$ cat src/rtl/seg14_msg_source.sv
// seg14_msg_source: ASCII message buffer with 14-segment font lookup and scrolling glyph read port
module seg14_msg_source #(
    parameter int MSG_DEPTH  = 32,
    parameter int DIGITS     = 12,
    parameter int SCROLL_DIV = 12000000
) (
    input  logic        clk,
    input  logic        rst_n,
    input  logic        wr_en,
    input  logic [4:0]  wr_addr,
    input  logic [7:0]  wr_data,
    input  logic        len_wr,
    input  logic [5:0]  len_data,
    input  logic        scroll_en,
    input  logic        rd_en,
    input  logic [3:0]  rd_idx,
    output logic        rd_valid,
    output logic [13:0] rd_seg,
    output logic [4:0]  offset,
    output logic        wrap_pulse
);
    localparam int AW = $clog2(MSG_DEPTH);
    localparam int PW = $clog2(SCROLL_DIV);

    logic [7:0]    msg [MSG_DEPTH];
    logic [5:0]    len;
    logic [PW-1:0] pre;
    logic [5:0]    sum;
    logic [5:0]    addr;
    logic          blank;
    logic          scroll_act;
    logic          tc;
    logic          last;

    // Bit 13 = a, then b c d e f g1 g2, upper diagonals/center (h j k), lower right/center/left.
    function automatic logic [13:0] glyph(input logic [7:0] c);
        logic [7:0] u;
        u = (c >= "a" && c <= "z") ? c - 8'h20 : c;
        case (u)
            "A": glyph = 14'h3BC0;
            "B": glyph = 14'h3C52;
            "C": glyph = 14'h2700;
            "D": glyph = 14'h3C12;
            "E": glyph = 14'h2780;
            "F": glyph = 14'h2380;
            "G": glyph = 14'h2F40;
            "H": glyph = 14'h1BC0;
            "I": glyph = 14'h2412;
            "J": glyph = 14'h1E00;
            "K": glyph = 14'h038C;
            "L": glyph = 14'h0700;
            "M": glyph = 14'h1B28;
            "N": glyph = 14'h1B24;
            "O": glyph = 14'h3F00;
            "P": glyph = 14'h33C0;
            "Q": glyph = 14'h3F04;
            "R": glyph = 14'h33C4;
            "S": glyph = 14'h2DC0;
            "T": glyph = 14'h2012;
            "U": glyph = 14'h1F00;
            "V": glyph = 14'h0309;
            "W": glyph = 14'h1B05;
            "X": glyph = 14'h002D;
            "Y": glyph = 14'h002A;
            "Z": glyph = 14'h2409;
            "0": glyph = 14'h3F09;
            "1": glyph = 14'h1808;
            "2": glyph = 14'h36C0;
            "3": glyph = 14'h3C40;
            "4": glyph = 14'h19C0;
            "5": glyph = 14'h2DC0;
            "6": glyph = 14'h2FC0;
            "7": glyph = 14'h3800;
            "8": glyph = 14'h3FC0;
            "9": glyph = 14'h3DC0;
            default: glyph = 14'h0000;
        endcase
    endfunction

    // Map digit index to buffer entry; offset < len and rd_idx < len keep the wrap to one subtract.
    always_comb begin
        sum        = 6'(offset) + 6'(rd_idx);
        addr       = (sum >= len) ? sum - len : sum;
        blank      = (len == 6'd0) || (32'(rd_idx) >= DIGITS) || (32'(len) <= DIGITS && 6'(rd_idx) >= len);
        scroll_act = (32'(len) > DIGITS) && scroll_en;
        tc         = pre == PW'(SCROLL_DIV - 1);
        last       = {1'b0, offset} == len - 6'd1;
    end

    // Message buffer, filled with spaces on reset; out-of-range writes are dropped.
    always_ff @(posedge clk or negedge rst_n) begin
        if (!rst_n) begin
            for (int i = 0; i < MSG_DEPTH; i++) msg[i] <= 8'h20;
        end else if (wr_en && 32'(wr_addr) < MSG_DEPTH) begin
            msg[AW'(wr_addr)] <= wr_data;
        end
    end

    // Length load and scroll stepping; a length load overrides a coincident step.
    always_ff @(posedge clk or negedge rst_n) begin
        if (!rst_n) begin
            len        <= '0;
            pre        <= '0;
            offset     <= '0;
            wrap_pulse <= 1'b0;
        end else if (len_wr) begin
            len        <= (len_data > 6'(MSG_DEPTH)) ? 6'(MSG_DEPTH) : len_data;
            pre        <= '0;
            offset     <= '0;
            wrap_pulse <= 1'b0;
        end else begin
            pre        <= scroll_act ? (tc ? '0 : pre + 1'b1) : pre;
            offset     <= (scroll_act && tc) ? (last ? 5'd0 : offset + 5'd1) : offset;
            wrap_pulse <= scroll_act && tc && last;
        end
    end

    // Registered glyph fetch; rd_seg holds its value between fetches.
    always_ff @(posedge clk or negedge rst_n) begin
        if (!rst_n) begin
            rd_valid <= 1'b0;
            rd_seg   <= '0;
        end else begin
            rd_valid <= rd_en;
            if (rd_en) rd_seg <= blank ? 14'h0000 : glyph(msg[AW'(addr)]);
        end
    end
endmodule

$ cat config.mk
export PLATFORM = asap7
export DESIGN_NAME = seg14_msg_source
export DESIGN_NICKNAME = d
export VERILOG_FILES = /design/src/rtl/seg14_msg_source.sv
export SDC_FILE = /design/constraint.sdc
export NUM_CORES = 1
export LEC_CHECK = 0
export ABC_AREA = 1
export BUFFER_PORTS_ARGS = -buffer_cell BUFx2_ASAP7_75t_R
export CORE_ASPECT_RATIO = 0.5
export CORE_MARGIN = 1.2
export CORE_UTILIZATION = 35
export CORNER = TC
export DETAILED_ROUTE_END_ITERATION = 7
export PLACE_DENSITY = 0.51
export SLEW_MARGIN = 20
export SYNTH_ARGS = -nofsm -noshare
export SYNTH_HDL_FRONTEND = slang
export SYNTH_SLANG_ARGS = --single-unit
$ cat constraint.sdc
# times in ps, capacitances in fF
create_clock -name clk -period 1091 [get_ports clk]
set_clock_uncertainty 10 [all_clocks]
set_input_delay 163.65 -clock clk [delete_from_list [all_inputs] [get_ports clk]]
set_output_delay 163.65 -clock clk [all_outputs]
set_load 0.5 [all_outputs]
==> Yosys cells after proc, flatten, opt, wreduce, memory -nomap -nowiden <==
Memory sizes are Yosys's and may differ from the RTL's.
Cells that the tools add are included.
{ "totals": {"romBits": 1792, "reg_bits": 307, "wordCells": 89, "memories": 1, "out_inout_bits": 21} }
{ "op_classes": {"n_reduce_logical": 11, "addsub": 6, "bitwise": 2, "eq_ne": 2, "n_lt_le_gt_ge": 11, "muxes": 18} }
{ "mem_list": {"columns": ["name", "words", "width", "rd", "rd_ports_with_merged_regs", "wr", "line", "source"], "rows": [
  ["(no name shown)", 128, 14, 1, 0, 0, "39", "case (u)"]
]} }
{ "ops": {"columns": ["cell", "count"], "rows": [
  ["256-bit bitwise mux", 1],
  ["24-bit two-way mux", 3],
  ["8-bit binary-select mux with 5-bit select", 1],
  ["8-bit demux with 5-bit select", 1],
  ["8-bit two-way mux", 4],
  ["14-bit two-way mux", 2],
  ["24-bit by 1-bit adder with 24-bit output, second input constant", 1],
  ["24-bit equality test, second input constant", 1],
  ["5-bit two-way mux", 4],
  ["6-bit greater-or-equal comparator, second input constant", 2],
  ["5-bit inverter with 6-bit output", 2],
  ["8-bit by 7-bit greater-or-equal comparator with 1-bit output, second input constant", 1],
  ["8-bit by 7-bit less-or-equal comparator with 1-bit output, second input constant", 1],
  ["8-bit by 6-bit subtractor with 8-bit output, second input constant", 1],
  ["5-bit by 4-bit adder with 6-bit output", 1],
  ["5-bit by 6-bit equality test with 1-bit output", 1],
  ["4-bit by 6-bit greater-or-equal comparator with 1-bit output", 1],
  ["6-bit greater-or-equal comparator", 1],
  ["6-bit by 4-bit greater-than comparator with 1-bit output, second input constant", 1],
  ["6-bit greater-than comparator, second input constant", 1],
  ["6-bit by 4-bit less-or-equal comparator with 1-bit output, second input constant", 1],
  ["1-bit logical AND", 6],
  ["6-bit zero test", 1],
  ["6-bit by 1-bit less-than comparator with 1-bit output, second input constant", 1],
  ["8 further kinds", 10]
]} }

==> Logic depth before layout (Yosys ltp) <==
Gate-level depths: netlist of run 1.
An unclocked memory read counts as a cell.
{ "logic_depth": {"word_depth": 13, "ltp_mapped": 29} }

==> Worst setup path before layout of run 1 <==
OpenSTA, ideal clock, no wires.
{ "synth_timing": {"path_type": "input -> register", "start": "input port rd_idx[1]", "end": "register rd_seg[4]", "setup_slack_ps": 263.0, "stages": 24, "arrival_ps": 789.8, "setup_ps": 28.2, "cell_sequence": "INVx1 FAx1 INVx1 FAx1 INVx1 FAx1 FAx1 INVx1 AOI21x1 NOR2x2 NAND2x2 NAND2x2 BUFx6f AOI21x1 OAI21x1 AOI21x1 OAI21x1 NAND2x1 NOR2x2 NAND3x1 OAI21x1 AOI21x1 NAND2x2 OAI21x1"} }
{ "synth_via": {"elab_chain_len": 13, "elab_cells_between_ends": 21, "cone_classes": "3 x add/sub; 5 x order compare; 7 x mux; 1 x bitwise; 4 x reduce/logical; 1 x memory"} }
{ "synth_rtl": {"columns": ["item", "line", "source"], "rows": [
  ["start: declaration", "16", "input logic [3:0] rd_idx,"],
  ["5-bit by 4-bit adder with 6-bit output", "82", "sum = 6'(offset) + 6'(rd_idx);"],
  ["5-bit subtractor / 6-bit greater-or-equal comparator (equally long branches)", "83", "addr = (sum >= len) ? sum - len : sum;"],
  ["5-bit two-way mux", "83", null],
  ["5-bit inverter with 6-bit output (implied by the code)", "125", "if (rd_en) rd_seg <= blank ? 14'h0000 : glyph(msg[AW'(addr)]);"],
  ["8-bit binary-select mux with 5-bit select", "125", null],
  ["8-bit two-way mux (implied by the code) (2 in series)", "125", null],
  ["8-bit by 7-bit greater-or-equal comparator with 1-bit output / 8-bit by 7-bit less-or-equal comparator with 1-bit output (equally long branches)", "38", "u = (c >= \"a\" && c <= \"z\") ? c - 8'h20 : c;"],
  ["1-bit logical AND", "38", null],
  ["8-bit two-way mux", "38", null],
  ["memory read 128 x 14 bit", null, null],
  ["14-bit two-way mux", "39", null],
  ["14-bit two-way mux *", "125", null],
  ["end signal: assignment", "125", null],
  ["end: declaration", "18", "output logic [13:0] rd_seg,"]
]} }
Every way passes the cells marked *; elsewhere a longest branch is shown, timed or not. The select of a mux whose other input is x is not followed.
A chain may end at the register's enable or synchronous reset.

==> Worst setup path in the final report of run 1 <==
{ "layout_timing": {"start": "register offset[0]", "end": "register rd_seg[4]"} }
{ "layout_via": {"elab_chain_len": 13, "elab_cells_between_ends": 16, "cone_classes": "3 x add/sub; 3 x order compare; 7 x mux; 1 x bitwise; 1 x reduce/logical; 1 x memory"} }
{ "layout_rtl": {"columns": ["item", "line", "source"], "rows": [
  ["start: declaration", "19", "output logic [4:0] offset,"],
  ["start signal: assignment", "113", "offset <= (scroll_act && tc) ? (last ? 5'd0 : offset + 5'd1) : offset;"],
  ["5-bit by 4-bit adder with 6-bit output *", "82", null],
  ["5-bit subtractor / 6-bit greater-or-equal comparator (equally long branches)", "83", null],
  ["5-bit two-way mux *", "83", null],
  ["5-bit inverter with 6-bit output (implied by the code) *", "125", null],
  ["8-bit binary-select mux with 5-bit select *", "125", null],
  ["8-bit two-way mux (implied by the code) * (2 in series)", "125", null],
  ["8-bit by 7-bit greater-or-equal comparator with 1-bit output / 8-bit by 7-bit less-or-equal comparator with 1-bit output (equally long branches)", "38", null],
  ["1-bit logical AND", "38", null],
  ["8-bit two-way mux *", "38", null],
  ["memory read 128 x 14 bit", null, null],
  ["14-bit two-way mux *", "39", null],
  ["14-bit two-way mux *", "125", null]
]} }
Marked as above.

==> flow_summary_export.csv, run 1 <==
group,metric,value,unit
timing,worst_slew_pin_slew,232,ps
route,drc,0,
worst_setup_path,worstPathArrival,1010,ps
worst_setup_path,cp_top_family,"compound AO/OA/AOI/OAI gates",
logic_synthesis,yosysWarnings,1,
worst_setup_path,path_class,"reg -> reg",
worst_setup_path,endpoint_kind,"register",
logic_synthesis,synthAdderAreaFrac,0.419,%
placed_design,pre_cts_slack,85.9,ps
placed_design,dp_hpwl,5250,um
route,drt_wl_total,7920,um
logic_synthesis,synth_area_leaders,"DFFASRHQNx1, AOI21x1, OAI21x1",
layout,multi_input_area,163,um^2
worst_setup_path,crit_fanout,50,
route,vias,22000,
flow_run,maxCapViolCount,0,
logic_synthesis,synthTopCellsByCount,"DFFASRHQNx1, AOI21x1, INVx1, NAND2x1, OAI21x1",
timing,layout_setup_ws,139,ps
logic_synthesis,synth_comb_area_leader,"compound AO/OA/AOI/OAI gates",
cts,cts_buffer_depth,3,
logic_synthesis,ys_types,43,
cts,cts_resized,0,
timing,maxSlewViolCount,0,
layout,antennaDiodeCount,0,
worst_setup_path,cp_slowest_cell,"DFFASRHQNx1",
cts,post-cts-setup-buffers,0,
floorplan,core-area,857,um^2
placed_design,dp_cells,2770,
floorplan,ios,50,
logic_synthesis,synth_xor_area_share,0.953,%
floorplan,dieArea,0.00103,mm^2
power_and_ir_drop,powerDensity,4290,mW/mm^2
power_and_ir_drop,p_leak,219,nW
layout,regArea,116,um^2
cts,clk_pin_slew,18,ps
cts,cts_sinks,307,
power_and_ir_drop,vdd.ir_drop.worst,1.48,mV
outcome,outcome,"completed",
cts,cts_buffers,18,
timing,rsz0062_at_grt,"no",
layout,fillCellCount,4292,
timing,fmax,1.05,GHz
logic_synthesis,synthFlopType,"DFFASRHQNx1",
floorplan,die_h,23.3,um
logic_synthesis,synth_top_cell_by_area,"DFFASRHQNx1",
logic_synthesis,syn-cell-area,306,um^2
grt,first_global_vias,19300,
timing,relSlewSlack,27.6,%
grt,grt_usage,9.20,%
hold_path,hold_path.class,"reg -> reg",
grt,grt_max_degree,94,
cts,cts_root_buffer,"BUFx8",
logic_synthesis,syn_area_per_cell,0.131,um^2
logic_synthesis,synth_top_area_share,38.0,%
layout,stdcell_count,2804,
route,post_drt_wl_per_cell,2.82,um
logic_synthesis,synthArstFlopShare,100,%
floorplan,die-width,44.2,um
timing,finalSetupTns,0,ps
timing,fin_crit_sh,87.3,%
worst_setup_path,cp.required,1149,ps
logic_synthesis,synth-seq-cells,307,
grt,grt_overflow,0,
logic_synthesis,synth_compound_area_share,33.4,%
cts,htreeDepth,1,
layout,synthToLayoutAreaGrowth,7.18,%
worst_setup_path,max_stage_delay,81,ps
placed_design,place_congestion,0.583,
logic_synthesis,synth-seq-area-share,38.0,%
grt,grt_pass1_wl,11800,um
placed_design,io_buffers,49,
timing,fin_crit,952,ps
cts,cts_tree,"built",
route,antenna_left,0,
floorplan,rows,76,
route,drt_first_iter_violations,353,
floorplan,start_util,35.7,%
logic_synthesis,syn_inst,2339,
logic_synthesis,synth-simple-area-share,18.4,%
logic_synthesis,yosysMostFrequentCell,"DFFASRHQNx1",
worst_setup_path,critPathBufInv,5,
worst_setup_path,start_kind,"register",
worst_setup_path,path_cells,"INVx1 > NAND2x1 > FAx1 > INVx1 > FAx1 > INVx1 > FAx1 > FAx1 > INVx1 > AOI21x1 > NOR2x2 > NAND2x1 > OA21x2 > BUFx6f > OAI21x1 > AOI21x1 > OAI21x1 > NAND2x1 > NOR2x2 > NAND3x1 > OAI21x1 > AOI21x1 > NAND2x2 > OAI21x1",
route,drtPass1Iterations,4,
timing,finalSetupViolations,0,
cts,insertion_delay,94,ps
layout,layout.nets,2635,
route,vias_per_cell,7.84,
timing,hold_viol_final,0,
layout,final_layout_size_suffix_gt1_share,13.0,%
cts,postCtsHoldBufs,0,
power by group:
group / switching, mW / internal, mW
Combinational: 0.490 / 0.258
Sequential: 0.0448 / 0.351
Clock: 0.128 / 0.134
cells in the final DEF (no fill, tap or decap), types with 6 or more instances in the layout:
cell / count
NOR2x1: 241
TIEHIx1: 307
OA21x2: 147
BUFx16f: 16
XOR2x2: 15
AO21x1: 201
AOI21x1: 290
NAND3x1: 8
NAND2x1: 277
DFFASRHQNx1: 307
BUFx2: 51
INVx1: 277
OR3x1: 6
AND3x1: 41
AND2x2: 18
OAI21x1: 277
BUFx6f: 18
NAND2x2: 7
BUFx3: 30
logic make-up after synthesis:
| family | Yosys count |
|---|---|
| AOI/OAI and AO/OA | 941 |
| and+or+nand+nor | 620 |
| buffers and inverters | 445 |
| DFF | 307 |
| xor gates and xnor gates | 18 |
| adders and majority gates | 7 |
| other | 1 |
layout make-up:
cell class / count / share of cell area (%)
Clock buffer: 27 / 2.09
Multi-Input combinational cell: 1586 / 49.7
Tie cell: 307 / 4.09
Sequential cell: 307 / 35.5
Tap cell: 191 / 1.70
Timing Repair Buffer: 100 / 3.05
Inverter: 281 / 3.78
Clock inverter: 5 / 0.142
path summary, 6_finish.rpt:
path,from,end,slack [ps],cells past startpoint
worst max-delay path,offset[0]$_DFFE_PN0P_,rd_seg[4]$_DFFE_PN0P_,139,24
worst min-delay path,pre[1]$_DFFE_PN0P_,pre[1]$_DFFE_PN0P_,49,1
worst max register to register,offset[0]$_DFFE_PN0P_,rd_seg[4]$_DFFE_PN0P_,139,24
worst min register to register,pre[1]$_DFFE_PN0P_,pre[1]$_DFFE_PN0P_,49,1
max in group asynchronous,rst_n,msg[157]$_DFFE_PN1P_,791,3
min in group asynchronous,rst_n,msg[6]$_DFFE_PN0P_,84,2
sequential cells by signal (all words and copies together), names as in the netlist:
signal      count
wrap_pulse      1
offset          5
len             6
pre            24
msg           256
rd_seg         14
rd_valid        1
per-stage QoR:
step	instance area [um^2]	utilization [%]	power, mW	hold WS, ps
2_1_floorplan	319	-	1.05	45.7
5_1_grt	328	38.3	1.46	50.1
4_1_cts	327	38.2	1.41	48.4
3_5_place_dp	320	37.3	1.15	48.7
3_3_place_gp	320	37.3	1.15	48.2
6_report	328	38.3	1.41	48.6
per-layer routing:
layer | wire [um] | vias up | global-route usage (%)
M5 | 115 | 0 | 0.921
M1 | - | 7847 | -
M4 | 635 | 91 | 2.11
M6 | 0 | 0 | 0
M2 | 3370 | 13000 | 23.1
M3 | 3800 | 1025 | 18.5
M7 | 0 | - | 0
Power figures use the tool's default switching activity.
==> inputs of run 2 (changes only) <==
Settings changed: CORE_MARGIN 1.2 to 0.75.
==> run 2 against run 1 <==
Against the previous run:
- cell count barely moved
- critical path depth did not move
- wire length is 0.32% lower
- largest power group unchanged
- sequential share of layout area barely moved
- clock power hardly changed
- clock-buffer cell count decreased by 2
- sequential cell count unchanged
- critical path type unchanged
==> flow_summary_export.csv, run 2 (synthesis gave the netlist of run 1 again) <==
group,metric,value,unit
hold_path,min_to,"pre[1]$_DFFE_PN0P_",
worst_setup_path,crit_fanout,58,
hold_path,min_from,"pre[1]$_DFFE_PN0P_",
cts,insertion_delay,94,ps
timing,maxSlewViolCount,0,
layout,multi_input_area,163,um^2
power_and_ir_drop,p_leak,218,nW
layout,largest_reg_flops,256,
layout,fillCellCount,4399,
flow_run,maxCapViolCount,0,
worst_setup_path,cp_common_cell,"OAI21x1",
cts,cts_sinks,307,
cts,htreeDepth,1,
outcome,outcome,"completed",
layout,largestRegisters,"msg x256, pre x24, rd_seg x14",
floorplan,die_h,22.4,um
cts,cts_root_buffer,"BUFx8",
timing,finalSetupTns,0,ps
layout,final_cell_mix,"DFFASRHQNx1, TIEHIx1, AOI21x1",
placed_design,dp_hpwl,5170,um
route,drtPass1Iterations,4,
placed_design,dp_cells,2768,
timing,layout_setup_ws,96.0,ps
timing,relSlewSlack,11.0,%
route,drt_first_iter_violations,320,
worst_setup_path,reg2reg_to,"rd_seg[4]$_DFFE_PN0P_",
worst_setup_path,max_stage_delay,80,ps
worst_setup_path,worstPathArrival,1053,ps
route,wl_m3,3850,um
cts,postCtsHoldBufs,0,
worst_setup_path,worstRegToRegCells,24,
layout,top_register,"msg",
worst_setup_path,reg2reg_slack,96,ps
cts,cts_resized,0,
timing,fmax,1.01,GHz
route,wirelength_m2,3370,um
grt,grt_pass1_wl,11700,um
worst_setup_path,timing.rr.start,"offset[0]$_DFFE_PN0P_",
route,antenna_left,0,
timing,fin_crit,995,ps
layout,final_layout_size_suffix_gt1_share,12.9,%
route,vias_per_cell,7.84,
layout,synthToLayoutAreaGrowth,7.20,%
timing,rsz0062_at_grt,"no",
layout,postLayoutCoreUtil,37.7,%
route,drc,0,
route,vias,22000,
grt,grt_usage,9.73,%
route,m4_length,573,um
floorplan,die-width,43.3,um
timing,fin_crit_sh,91.2,%
placed_design,pre_cts_slack,82.9,ps
cts,cts_buffers,19,
power_and_ir_drop,powerDensity,4300,mW/mm^2
floorplan,ios,50,
worst_setup_path,path_cells,"INVx1 > NAND2x1 > FAx1 > INVx1 > FAx1 > INVx1 > FAx1 > FAx1 > OAI21x1 > NAND3x2 > BUFx6f > AOI21x1 > INVx1 > AOI21x1 > OAI21x1 > AOI21x1 > OAI21x1 > NAND2x1 > NOR2x2 > NAND3x1 > OAI21x1 > AOI21x1 > NAND2x2 > OAI21x1",
layout,layout.nets,2633,
hold_path,min_path_cells,1,
grt,first_global_vias,19400,
layout,antennaDiodeCount,0,
floorplan,start_util,35.2,%
power_and_ir_drop,vdd.ir_drop.worst,1.63,mV
worst_setup_path,path_class,"reg -> reg",
placed_design,place_congestion,0.570,
timing,hold_viol_final,0,
timing,finalSetupViolations,0,
worst_setup_path,cp.required,1149,ps
cts,post-cts-setup-buffers,0,
layout,regArea,116,um^2
grt,grt_overflow,0,
timing,worst_slew_pin_slew,285,ps
floorplan,rows,77,
cts,cts_tree,"built",
worst_setup_path,cp_slowest_cell,"DFFASRHQNx1",
grt,grt_max_degree,101,
worst_setup_path,start_kind,"register",
route,post_drt_wl_per_cell,2.81,um
floorplan,dieArea,971,um^2
route,drt_wl_total,7890,um
cts,clk_pin_slew,19,ps
floorplan,core-area,869,um^2
cts,cts_buffer_depth,3,
hold_path,hold_path.class,"reg -> reg",
layout,stdcell_count,2803,
placed_design,io_buffers,49,
worst_setup_path,endpoint_kind,"register",
-- run 2: metrics by stage --
stage,power [mW],cell area (um^2),hold slack (ps)
6_report,1.41,328,49.3
2_1_floorplan,1.05,319,45.7
5_1_grt,1.47,328,51.0
4_1_cts,1.41,327,48.9
3_3_place_gp,1.15,320,48.3
3_5_place_dp,1.15,320,49.4
-- run 2: cell type report --
type                            count  area share [%]
Multi-Input combinational cell   1586            49.6
Timing Repair Buffer               97            2.95
Clock buffer                       25            2.05
Clock inverter                      7           0.289
Inverter                          281            3.78
Sequential cell                   307            35.5
Tap cell                          193            1.72
Tie cell                          307            4.09
-- run 2: how the worst max path moves through the flow --
stage          slack, ps  cells after the start                     to             startpoint
6_report              96                     24  rd_seg[4]$_DFFE_PN0P_  offset[0]$_DFFE_PN0P_
5_1_grt               64                     24  rd_seg[8]$_DFFE_PN0P_  offset[0]$_DFFE_PN0P_
4_1_cts              150                     25  rd_seg[4]$_DFFE_PN0P_  offset[0]$_DFFE_PN0P_
3_5_place_dp          83                     25  rd_seg[4]$_DFFE_PN0P_              rd_idx[1]
3_3_place_gp          93                     24  rd_seg[8]$_DFFE_PN0P_              rd_idx[1]
2_1_floorplan        263                     24  rd_seg[4]$_DFFE_PN0P_              rd_idx[1]
-- run 2: per-layer routing --
metal / vias up / track usage (%) / part of all wire (%)
M3: 988 / 19.7 / 49
M2: 13100 / 24.9 / 43
M4: 96 / 1.89 / 7.3
M6: 2 / 0 / 0
M5: 2 / 0.921 / 1.3
M1: 7841 / - / -
M7: - / 0 / 0
-- run 2: critical path, delay by kind of cell, from the launching register on --
family                     cells  cell delay [ps]
and+or+nand+nor                6              199
DFF                            1               80
AOI/OAI and AO/OA              9              268
buffers and inverters          5              136
adders and majority gates      4              178
-- run 2: power breakdown --
| group | leakage [nW] | switching [mW] | internal [mW] |
|---|---|---|---|
| clock | 11.4 | 0.130 | 0.133 |
| sequential | 53.5 | 0.0437 | 0.351 |
| combinational | 153 | 0.492 | 0.261 |
==> inputs of run 3 (changes only) <==
Settings changed: CORE_MARGIN 0.75 to 1.5, GPL_TIMING_DRIVEN set to 0.
==> run 3 against run 2 <==
Against the previous run:
- combinational power grew 7.4%
- register-to-register slack gained 79 ps
- worst hold slack lost 1.6 ps
- first-iteration DRC count grew 16%
- non-clock buffer count grew 118
==> flow_summary_export.csv, run 3 (synthesis gave the netlist of run 1 again) <==
group,metric,value,unit
grt,grt_pass1_wl,13800,um
placed_design,dp_cells,2887,
cts,insertion_delay,95,ps
power_and_ir_drop,p_leak,232,nW
route,vias_per_cell,8.15,
layout,fillCellCount,4332,
layout,regArea,116,um^2
layout,antennaDiodeCount,0,
timing,rsz0062_at_grt,"no",
floorplan,core-area,858,um^2
route,antenna_left,0,
timing,relSlewSlack,49.1,%
flow_run,maxCapViolCount,0,
worst_setup_path,endpoint_kind,"register",
power_and_ir_drop,vdd.ir_drop.worst,1.24,mV
timing,fin_crit,916,ps
layout,largest_reg_flops,256,
route,drc,0,
floorplan,start_util,35.7,%
cts,cts_root_buffer,"BUFx8",
route,post_drt_wl_per_cell,3.40,um
worst_setup_path,reg2reg_slack,175,ps
cts,post-cts-setup-buffers,0,
layout,top_register,"msg",
timing,finalSetupTns,0,ps
route,drtPass1Iterations,4,
timing,layout_setup_ws,175,ps
floorplan,rows,76,
timing,worst_slew_pin_slew,163,ps
layout,final_layout_size_suffix_gt1_share,16.6,%
route,drt_wl_total,9930,um
timing,finalSetupViolations,0,
route,drt_first_iter_violations,370,
layout,multi_input_area,163,um^2
layout,layout.nets,2750,
worst_setup_path,path_class,"reg -> reg",
worst_setup_path,cp_slowest_cell,"FAx1",
hold_path,min_to,"rd_seg[1]$_DFFE_PN0P_",
floorplan,ios,50,
worst_setup_path,worstRegToRegCells,28,
timing,hold_viol_final,0,
layout,final_cell_mix,"DFFASRHQNx1, TIEHIx1, AOI21x1",
timing,fin_crit_sh,83.9,%
timing,fmax,1.09,GHz
hold_path,hold_path.class,"reg -> reg",
grt,grt_usage,10.9,%
cts,cts_sinks,307,
cts,clk_pin_slew,19,ps
worst_setup_path,crit_fanout,10,
placed_design,io_buffers,46,
outcome,outcome,"completed",
hold_path,min_path_cells,1,
placed_design,pre_cts_slack,101,ps
grt,first_global_vias,19600,
cts,postCtsHoldBufs,0,
worst_setup_path,critPathLaunch,"offset[0]$_DFFE_PN0P_",
route,vias,23800,
worst_setup_path,reg2reg_to,"rd_seg[9]$_DFFE_PN0P_",
grt,grt_overflow,0,
worst_setup_path,worstPathArrival,988,ps
worst_setup_path,timing.rr.start,"offset[0]$_DFFE_PN0P_",
floorplan,die_h,23.9,um
cts,cts_tree,"built",
worst_setup_path,cp.required,1163,ps
floorplan,dieArea,0.00107,mm^2
cts,cts_buffers,18,
floorplan,die-width,44.8,um
grt,grt_max_degree,67,
hold_path,min_from,"rd_seg[1]$_DFFE_PN0P_",
layout,synthToLayoutAreaGrowth,10.4,%
timing,maxSlewViolCount,0,
layout,postLayoutCoreUtil,39.4,%
worst_setup_path,cp_common_cell,"INVx1",
cts,htreeDepth,1,
layout,largestRegisters,"msg x256, pre x24, rd_seg x14",
placed_design,dp_hpwl,7280,um
worst_setup_path,start_kind,"register",
worst_setup_path,max_stage_delay,67,ps
cts,cts_resized,0,
layout,stdcell_count,2918,
power_and_ir_drop,finalPower,1.46,mW
placed_design,place_congestion,0.601,
cts,cts_buffer_depth,3,
power_and_ir_drop,powerDensity,4330,mW/mm^2
[run 3: power by group]
part | internal [mW] | switching, mW
registers | 0.351 | 0.0446
clock network | 0.129 | 0.129
logic | 0.274 | 0.535
[run 3: stage by stage]
stage	hold WS (ps)	instance area, um^2
floorplan	45.7	319
global placement	48.0	328
detailed placement	47.8	331
CTS	48.2	338
global route	50.5	338
finish	47.7	338
[run 3: final cells by class]
class,instances,area share [%]
Buffer,164,4.24
Clock buffer,25,1.95
Clock inverter,6,0.224
Inverter,281,3.67
Multi-Input combinational cell,1586,48.2
Sequential cell,307,34.4
Tap cell,191,1.65
Tie cell,307,3.97
Timing Repair Buffer,51,1.67
[run 3: worst max path at each step]
stage	end	slack (ps)	cells after the start
floorplan	rd_seg[4]$_DFFE_PN0P_	263	24
global placement	msg[109]$_DFFE_PN1P_	-5	1
detailed placement	rd_seg[9]$_DFFE_PN0P_	101	27
CTS	rd_seg[9]$_DFFE_PN0P_	180	28
global route	rd_seg[9]$_DFFE_PN0P_	127	28
finish	rd_seg[9]$_DFFE_PN0P_	175	28
[run 3: critical path: cells and delay by family (launching register included)]
kind	cells	cell delay, ps
buffers and inverters	9	279
AO/OA/AOI/OAI	9	166
flip-flops	1	56
adder cells (fa/ha/maj)	4	162
AND/OR/NAND/NOR	6	199
[run 3: routing by layer]
metal / up-vias / global-route usage (%) / share of wire [%] / wire, um
M7: - / 0 / 0 / 0
M6: 0 / 0 / 0.010 / 1
M5: 2 / 0.845 / 1.2 / 124
M4: 92 / 3.70 / 12 / 1170
M3: 1564 / 20.4 / 45 / 4430
M2: 14000 / 28.3 / 42 / 4210
M1: 8077 / - / - / -
